`config.mk`:
```
export PLATFORM = ihp-sg13g2
export DESIGN_NAME = receiver
export DESIGN_NICKNAME = d
export VERILOG_FILES = /design/src/rtl/receiver.sv
export SDC_FILE = /design/constraint.sdc
export NUM_CORES = 1
export LEC_CHECK = 0
export BUFFER_PORTS_ARGS = -buffer_cell sg13g2_buf_2
export CAP_MARGIN = 40
export CORE_UTILIZATION = 40
export DETAILED_ROUTE_END_ITERATION = 6
export MAX_ROUTING_LAYER = Metal4
export PLACE_DENSITY = 0.69
export REMOVE_ABC_BUFFERS = 1
export SLEW_MARGIN = 5
export SYNTH_ARGS = -nofsm -noshare
export SYNTH_HDL_FRONTEND = slang
export SYNTH_SLANG_ARGS = --single-unit
```
`constraint.sdc`:
```
create_clock -name clk -period 1.3 [get_ports clk]
set_input_delay 0.26 -clock clk [delete_from_list [all_inputs] [get_ports clk]]
set_output_delay 0.26 -clock clk [all_outputs]
set_load 0.005 [all_outputs]
```
`src/rtl/receiver.sv`:
```
// Audio frame receiver: holds one Ethernet frame of interleaved PCM
// and plays one sample slot (all channels) per PCM-rate strobe.
module receiver #(
  parameter int CHANNELS       = 8,
  parameter int MAX_FRAME_SIZE = 1024,
  parameter int NSAMPLES       = (MAX_FRAME_SIZE-14)/(CHANNELS*2)
) (
  input  logic                              clk,
  input  logic                              rst,
  input  logic                              rx_done_stb,
  input  logic [10:0]                       rx_len,
  output logic                              rx_buf_busy,
  output logic                              bram_rd_en,
  output logic [$clog2(MAX_FRAME_SIZE)-1:0] bram_rd_addr,
  input  logic [7:0]                        bram_rd_data,
  input  logic                              au_stb_pcm,
  output logic                              pcm_stb,
  output logic [$clog2(CHANNELS)-1:0]       pcm_chan,
  output logic [15:0]                       pcm_data,
  output logic [15:0]                       underrun_cnt,
  output logic [15:0]                       drop_cnt
);

  localparam int FRAME_LEN = 14 + NSAMPLES*CHANNELS*2;
  localparam int AW = $clog2(MAX_FRAME_SIZE);
  localparam int CW = $clog2(CHANNELS);
  localparam int SW = $clog2(NSAMPLES+1);

  typedef enum logic [2:0] {
    S_IDLE, S_READY, S_RD_LO, S_RD_HI, S_EMIT
  } state_t;

  state_t         r_state;
  state_t         w_next;
  logic           r_busy;
  logic           r_under;
  logic [AW-1:0]  r_ptr;
  logic [SW-1:0]  r_slot;
  logic [CW-1:0]  r_chan;
  logic [7:0]     r_lo;
  logic           r_pcm_stb;
  logic [CW-1:0]  r_pcm_chan;
  logic [15:0]    r_pcm_data;
  logic [15:0]    r_under_cnt;
  logic [15:0]    r_drop_cnt;
  logic           w_accept;
  logic           w_reject;
  logic           w_start;
  logic           w_last_ch;
  logic           w_frame_end;
  logic           w_rd_en;
  logic [AW-1:0]  w_rd_addr;

  assign w_accept = rx_done_stb && !r_busy &&
                    (rx_len == 11'(FRAME_LEN));
  assign w_reject = rx_done_stb && !w_accept;
  assign w_start  = au_stb_pcm &&
                    (r_state == S_IDLE || r_state == S_READY);
  assign w_last_ch   = (r_chan == CW'(CHANNELS-1));
  assign w_frame_end = w_last_ch && !r_under &&
                       (r_slot == SW'(NSAMPLES-1));

  // State register
  always_ff @(posedge clk) begin
    if (rst) r_state <= S_IDLE;
    else     r_state <= w_next;
  end

  // Next-state: 3 cycles per channel, back to READY/IDLE after the last
  always_comb begin
    w_next = r_state;
    unique case (r_state)
      S_IDLE:  if (au_stb_pcm) w_next = S_RD_LO;
               else if (w_accept) w_next = S_READY;
      S_READY: if (au_stb_pcm) w_next = S_RD_LO;
      S_RD_LO: w_next = S_RD_HI;
      S_RD_HI: w_next = S_EMIT;
      S_EMIT: begin
        if (!w_last_ch)       w_next = S_RD_LO;
        else if (w_frame_end) w_next = S_IDLE;
        else if (!r_under)    w_next = S_READY;
        else if (r_busy || w_accept) w_next = S_READY;
        else                  w_next = S_IDLE;
      end
      default: w_next = S_IDLE;
    endcase
  end

  // Outputs: BRAM reads only during a real (non-underrun) burst
  always_comb begin
    w_rd_en   = 1'b0;
    w_rd_addr = r_ptr;
    unique case (1'b1)
      (r_state == S_RD_LO): w_rd_en = !r_under;
      (r_state == S_RD_HI): begin
        w_rd_en   = !r_under;
        w_rd_addr = r_ptr + AW'(1);
      end
      default: ;
    endcase
  end

  // Frame hold flag; released one cycle after the frame's final emit
  always_ff @(posedge clk) begin
    if (rst)                   r_busy <= 1'b0;
    else if (w_accept)         r_busy <= 1'b1;
    else if (r_state == S_IDLE) r_busy <= 1'b0;
  end

  // Read pointer, slot and channel counters
  always_ff @(posedge clk) begin
    if (rst) begin
      r_ptr   <= AW'(14);
      r_slot  <= '0;
      r_chan  <= '0;
      r_under <= 1'b0;
    end else begin
      if (w_start) begin
        r_chan  <= '0;
        r_under <= (r_state == S_IDLE);
      end else if (r_state == S_EMIT) begin
        r_chan <= w_last_ch ? '0 : r_chan + CW'(1);
      end
      if (w_accept) begin
        r_ptr  <= AW'(14);
        r_slot <= '0;
      end else if (r_state == S_EMIT && !r_under) begin
        if (w_frame_end) begin
          r_ptr  <= AW'(14);
          r_slot <= '0;
        end else begin
          r_ptr <= r_ptr + AW'(2);
          if (w_last_ch) r_slot <= r_slot + SW'(1);
        end
      end
    end
  end

  // Sample assembly: low byte then high byte, little-endian
  always_ff @(posedge clk) begin
    if (rst) begin
      r_lo       <= '0;
      r_pcm_stb  <= 1'b0;
      r_pcm_chan <= '0;
      r_pcm_data <= '0;
    end else begin
      r_pcm_stb <= (r_state == S_EMIT);
      if (r_state == S_RD_HI) r_lo <= bram_rd_data;
      if (r_state == S_EMIT) begin
        r_pcm_chan <= r_chan;
        r_pcm_data <= r_under ? 16'h0000 : {bram_rd_data, r_lo};
      end
    end
  end

  // Saturating underrun and drop counters
  always_ff @(posedge clk) begin
    if (rst) begin
      r_under_cnt <= '0;
      r_drop_cnt  <= '0;
    end else begin
      if (w_start && r_state == S_IDLE && r_under_cnt != 16'hFFFF)
        r_under_cnt <= r_under_cnt + 16'd1;
      if (w_reject && r_drop_cnt != 16'hFFFF)
        r_drop_cnt <= r_drop_cnt + 16'd1;
    end
  end

  assign rx_buf_busy  = r_busy;
  assign bram_rd_en   = w_rd_en;
  assign bram_rd_addr = w_rd_addr;
  assign pcm_stb      = r_pcm_stb;
  assign pcm_chan     = r_pcm_chan;
  assign pcm_data     = r_pcm_data;
  assign underrun_cnt = r_under_cnt;
  assign drop_cnt     = r_drop_cnt;

endmodule
```
==> run_results.csv, run 1 <==
group,metric,value,unit
synth,yosys_register_bits,83,
drt,dr.pass1.iters,4,
synth,synth_ff_type,"dfrbpq_1",
placement,routabilityCongestion,0.676,
worst_setup_path,cp-start-kind,"flip-flop",
clock_network,cts.reportedPaths.clkPinSlew,0.03,ns
pwr,p_comb_share,4.0,%
worst_setup_path,critPathRequiredTime,1.48,ns
global_route,grt_max_degree,17,
synth,yosys.area.top_type,"dfrbpq_1",
placement,hpwl,11.4,mm
flow_run,maxCapViolCount,0,
sta,post-route-period-util,93.7,%
pwr,p_clk_share,41.8,%
drt,post_drt_wl_per_cell,21.2,um
sta,fin_ws,0.0818,ns
placement,place_inst,654,
floorplan,dieArea,30400,um2
drt,wl,14.8,mm
synth,ys_top_cells_by_count,"dfrbpq_1 (83), nand2_1 (60), a21oi_1 (49)",
cells_and_area,final_cell_area,10200,um2
placement,placed_cell_area,9240,um2
status,violations,"fanout limit",
sta,relSlewSlack,89.2,%
floorplan,initial_utilization,41.1,%
worst_setup_path,r2r_end,"drop_cnt[11]",
floorplan,nWellTaps,0,
synth,yosysMostFrequentCell,"dfrbpq_1",
pwr,p_switching,0.000999,W
global_route,grt_remaining_overflow,0,
sta,setup_viol,0,
pwr,p_int,0.00547,W
sta,fanout_violations,1,
worst_setup_path,r2r_cells,6,
worst_setup_path,timing.rr.start,"drop_cnt[8]",
clock_network,cts_buffers,17,
clock_network,clkLatencyLatePin,0.30,ns
status,status,"finished with violations",
pwr,power_density,633,nW/um2
cells_and_area,seqCellArea,4070,um2
min_path,hold_path_class,"in2reg",
worst_setup_path,worstSetupStartpoint,"drop_cnt[8]",
pwr,power.leakage,591,nW
floorplan,rows,36,
cells_and_area,final_cells,695,
cells_and_area,antenna_cells,0,
global_route,track_usage,9.34,%
worst_setup_path,end_kind,"flip-flop",
sta,hold_viol_final,0,
floorplan,io_pins,87,
cells_and_area,fin_nets,707,
synth,synthCells,463,
synth,synthesis.area,7770,um2
cells_and_area,nFillCells,1073,
worst_setup_path,crit_type,"reg2reg",
drt,route.vias.total,3671,
sta,period_needed,1.22,ns
synth,ys_seq_area_share,52.4,%
drt,vias_per_cell,5.28,
sta,worstMarginPinSlew,0.271,ns
sta,report.final.slew_viol_count,0,
min_path,hp-start,"bram_rd_data[2]",
cells_and_area,area.growth.synth_to_final,31.6,%
worst_setup_path,path_max_fanout,4,
sta,whs,0.147,ns
synth,avgSynthCellArea,16.8,um2
pwr,ir_drop,0.00943,V
sta,fmax,821,MHz
cells_and_area,multi_input_area,3350,um2
worst_setup_path,crit_path_end,"drop_cnt[11]",
sta,finClkSkew,0.00847,ns
floorplan,die_h,174,um
clock_network,tritoncts,"done",
synth,synth_warnings,1,
clock_network,clock-sinks,83,
synth,ys_top_cells_by_area,"dfrbpq_1 (52%), a21oi_1 (5.7%), nand2_1 (5.6%)",
global_route,antenna_found_initial,0,
floorplan,fp.coreArea,18900,um2
drt,antenna_left,0,
clock_network,cts-root-buf,"buf_8",
worst_setup_path,worst-r2r-setup-slack,0.08,ns
floorplan,die_w,174,um
placement,pre_cts_ws,-0.0171,ns
clock_network,cts_max_level,4,
pwr,pwr-share-seq,54.2,%
drt,route.detailed.drc,0,
sta,tns,0,ns
drt,drt_iter0_drc,202,
clock_network,cts_buffer_depth,2,
global_route,grt_pass1_vias,3787,
synth,synth_top_area_share,52.4,%
pwr,switching_share,15.5,%
synth,ys_types,33,
cells_and_area,drive_gt1_share,19.1,%
placement,port_buffers,86,
global_route,grt_pass1_wl,23.7,mm
worst_setup_path,worst-endpoint-arrival,1.40,ns
[power by group through the flow]
stage / clock, W / combinational [W] / sequential [W]
2_1_floorplan: 0 / 0.000121 / 0.00354
3_3_place_gp: 0 / 0.000241 / 0.00353
3_5_place_dp: 0 / 0.000247 / 0.00353
4_1_cts: 0.00276 / 0.000250 / 0.00350
5_1_grt: 0.00287 / 0.000294 / 0.00351
6_report: 0.00270 / 0.000259 / 0.00351
[worst min-delay path by stage]
stage	cells after the start	end	slack (ns)
final	3	r_lo[2]	0.15
after global routing	3	r_lo[2]	0.15
after CTS	3	r_lo[2]	0.13
after detailed placement	2	pcm_data[9]	0.29
after global placement	2	pcm_data[4]	0.28
after floorplan	2	r_lo[0]	0.27
[flip-flops by register name, summed over array words and instances, names as in the netlist]
signal	cells
r_lo	8
drop_cnt	16
r_state	3
rx_buf_busy	1
r_ptr	9
pcm_chan	3
underrun_cnt	16
pcm_data	16
r_under	1
r_chan	3
r_slot	6
pcm_stb	1
[critical path, cell delays in order (launching register included)]
cell and delay [ns]:
dfrbpq_1 0.19, nand4_1 0.12, buf_1 0.14, nor2_2 0.08
nand4_1 0.24, and4_1 0.19, mux2_1 0.13
[kinds of logic after synthesis]
| family | after synthesis | synth area share [%] |
|---|---|---|
| AO/OA/AOI/OAI | 69 | 8.88 |
| buffers and inverters | 47 | 4.93 |
| XOR/XNOR | 25 | 4.67 |
| other | 1 | 0.0935 |
| flip-flops | 83 | 52.4 |
| AND/OR/NAND/NOR | 231 | 27.4 |
| multiplexers | 7 | 1.64 |
[final cells by class]
| type | count | share of cell area, % |
|---|---|---|
| inverters | 15 | 0.870 |
| tie cells | 83 | 5.90 |
| repair buffers | 152 | 12.6 |
| clock inverters | 13 | 0.693 |
| flip-flops and latches | 83 | 39.8 |
| clock buffers | 17 | 7.33 |
| multi-input cells | 332 | 32.7 |
[cell usage in the layout (no fill, tap or decap), drive strengths merged, types with 8 or more instances in the layout]
| cell | instances |
|---|---|
| nor2 | 47 |
| nand3b | 18 |
| xnor2 | 15 |
| dfrbpq | 83 |
| and2 | 14 |
| and4 | 8 |
| xor2 | 10 |
| nand3 | 20 |
| tiehi | 83 |
| nor2b | 10 |
| nor3 | 19 |
| a21oi | 50 |
| nand2 | 60 |
| buf | 169 |
| inv | 28 |
| nand4 | 12 |
[layer usage]
layer	vias up	track usage [%]	routed length, um
Metal3	53	10.2	6200
Metal4	0	0	196
Metal5	-	-	0
Metal2	1606	17.5	8350
Metal1	2012	-	-
[what timing repair did]
item                       4_1_cts  5_1_grt
setup buffers                    0       11
setup endpoints to repair        1       31
resized for setup                5       12
hold buffers                     0        0
cloned                           0        0
pin swaps                        0        6
[stage by stage]
stage / power (W) / utilization (%)
2_1_floorplan: 0.00366 / -
3_3_place_gp: 0.00377 / 49.0
3_5_place_dp: 0.00378 / 49.0
4_1_cts: 0.00651 / 53.4
5_1_grt: 0.00668 / 54.1
6_report: 0.00647 / 54.1
(Power assumes the default switching activity.)
==> inputs of run 2 (changes only) <==
--- a/config.mk
+++ b/config.mk
@@ -9,6 +9,6 @@
 export CAP_MARGIN = 40
-export CORE_UTILIZATION = 40
+export CORE_UTILIZATION = 56
 export DETAILED_ROUTE_END_ITERATION = 6
 export MAX_ROUTING_LAYER = Metal4
-export PLACE_DENSITY = 0.69
+export PLACE_DENSITY = 0.9
 export REMOVE_ABC_BUFFERS = 1
==> constraint.sdc (replaced) <==
create_clock -name clk -period 1.3 [get_ports clk]
set_input_delay 0.065 -clock clk [delete_from_list [all_inputs] [get_ports clk]]
set_output_delay 0.065 -clock clk [all_outputs]
set_load 0.005 [all_outputs]
==> run 2 against run 1 <==
  * Clock skew decreased by 0.0060 ns
  * Flip-flop and latch count unchanged
  * Clock-buffer cell count unchanged
  * Total power decreased by 17%
  * Sequential power about the same
  * Clock power decreased by 40%
  * Register-to-register slack about the same
  * Die area decreased by 23%
  * Core utilization increased by 20 points
  * The run still ends with fanout limit unresolved
  * Design area decreased by 3.3%
  * Worst setup slack got worse by 0.00080 ns
  * Final cell count decreased by 0.86%
  * Largest power group unchanged
==> run_results.csv, run 2 (same netlist as run 1, synthesis figures left out) <==
group,metric,value,unit
min_path,hold_path_class,"in2reg",
clock_network,cts-root-buf,"buf_4",
cells_and_area,nFillCells,587,
floorplan,fp.coreArea,13300,um2
global_route,grt_pass1_wl,24.2,mm
clock_network,tritoncts,"done",
floorplan,die_w,153,um
floorplan,dieArea,23300,um2
floorplan,io_pins,87,
pwr,power_density,547,nW/um2
sta,tns,0,ns
global_route,grt_remaining_overflow,0,
status,violations,"fanout limit",
cells_and_area,drive_gt1_share,19.0,%
drt,antenna_left,0,
cells_and_area,final_util,74.4,%
drt,vias_per_cell,5.62,
placement,pre_cts_ws,0.00899,ns
worst_setup_path,crit_path_end,"drop_cnt[10]",
drt,route.vias.total,3874,
clock_network,clkLatencyLatePin,0.33,ns
clock_network,cts_buffer_depth,2,
placement,routabilityCongestion,0.604,
floorplan,die_h,153,um
global_route,antenna_found_initial,0,
clock_network,cts.reportedPaths.clkPinSlew,0.04,ns
worst_setup_path,r2r_end,"drop_cnt[10]",
worst_setup_path,timing.rr.start,"drop_cnt[3]",
worst_setup_path,cp_cell_sequence,"and4_2 > nand4_1 > a21o_1 > nor3_1 > mux2_1",
worst_setup_path,worst-endpoint-arrival,1.43,ns
clock_network,cts_max_level,4,
min_path,hp-start,"au_stb_pcm",
pwr,power.leakage,267,nW
sta,finClkSkew,0.00243,ns
cells_and_area,fin_nets,701,
drt,route.detailed.drc,0,
sta,worstMarginPinSlew,0.262,ns
global_route,grt_pass1_vias,3850,
placement,port_buffers,86,
drt,dr.pass1.iters,4,
floorplan,nWellTaps,0,
worst_setup_path,critPathTopFamily,"simple AND/OR/NAND/NOR gates",
sta,relSlewSlack,89.6,%
worst_setup_path,end_kind,"flip-flop",
global_route,track_usage,12.4,%
clock_network,cts_buffers,17,
clock_network,clock-sinks,83,
worst_setup_path,critPathMaxStageDelay,0.23,ns
cells_and_area,area.growth.synth_to_final,27.2,%
worst_setup_path,critPathRequiredTime,1.51,ns
sta,fmax,820,MHz
sta,post-route-period-util,93.8,%
cells_and_area,antenna_cells,0,
sta,fin_ws,0.0810,ns
pwr,ir_drop,0.00915,V
sta,setup_viol,0,
global_route,grt_max_degree,17,
worst_setup_path,slowest_stage,"and4_2",
worst_setup_path,path_buf_inv,0,
drt,wl,15.0,mm
pwr,power,0.00540,W
sta,fanout_violations,1,
floorplan,initial_utilization,58.5,%
flow_run,maxCapViolCount,0,
worst_setup_path,worst-r2r-setup-slack,0.08,ns
sta,hold_viol_final,0,
placement,hpwl,11.3,mm
drt,post_drt_wl_per_cell,21.7,um
cells_and_area,final_common_cell,"buf_2",
floorplan,rows,30,
worst_setup_path,r2r_cells,5,
sta,report.final.slew_viol_count,0,
worst_setup_path,cp-start-kind,"flip-flop",
sta,period_needed,1.22,ns
worst_setup_path,crit_type,"reg2reg",
status,status,"finished with violations",
worst_setup_path,path_depth,5,
cells_and_area,seqCellArea,4070,um2
cells_and_area,multi_input_area,3330,um2
worst_setup_path,path_max_fanout,5,
drt,drt_iter0_drc,240,
worst_setup_path,worstSetupStartpoint,"drop_cnt[3]",
cells_and_area,mostFrequentLayoutCells,"buf_2 (94), tiehi (83), dfrbpq_1 (81), nand2_1 (60), a21oi_1 (49)",
[run 2: how the worst min path moves through the flow]
stage,to,slack (ns),cells after the start
after detailed placement,r_lo[5],0.25,3
after global routing,underrun_cnt[5],0.03,4
final,underrun_cnt[5],0.03,4
after CTS,underrun_cnt[5],0.02,4
after floorplan,drop_cnt[2],0.12,1
after global placement,r_lo[0],0.25,3
[run 2: area by class of cell]
cell class	instances	area share, %
clock buffers	17	3.97
clock inverters	13	0.716
inverters	15	0.863
multi-input cells	332	33.7
flip-flops and latches	83	41.2
tie cells	83	6.10
repair buffers	146	13.4
[run 2: worst reg2reg max path, delay by kind of cell, from the launching register on]
family / cells / stage delay, ns
AOI/OAI and AO/OA: 1 / 0.19
and+or+nand+nor: 3 / 0.54
DFF: 1 / 0.20
muxes: 1 / 0.18
[run 2: report_power, final]
group | total (W) | switching, W | internal (W)
Combinational | 0.000276 | 0.000156 | 0.000120
Sequential | 0.00350 | 0.0000177 | 0.00348
Clock | 0.00163 | 0.000669 | 0.000957
[run 2: timing repair]
action                     4_1_cts  5_1_grt
cloned                           0        0
resized for setup                2       10
hold endpoints to repair        21        0
setup buffers                    0        6
pin swaps                        0        5
setup endpoints to repair        1       36
hold buffers                    10        0
[run 2: metrics by stage]
step           std cells  hold slack (ns)  cell area (um2)
2_1_floorplan        513            0.118             8060
3_5_place_dp         643            0.251             9170
3_3_place_gp         643            0.245             9170
5_1_grt              689           0.0331             9880
6_report             689           0.0337             9880
4_1_cts              683           0.0183             9800
[run 2: routing by layer]
| layer | up-vias | share of wire (%) | track usage, % | routed length [um] |
|---|---|---|---|---|
| Metal1 | 2006 | - | - | - |
| Metal2 | 1727 | 57 | 25.7 | 8560 |
| Metal3 | 141 | 37 | 11.4 | 5480 |
| Metal4 | 0 | 6.2 | 0.469 | 932 |
| Metal5 | - | 0 | - | 0 |
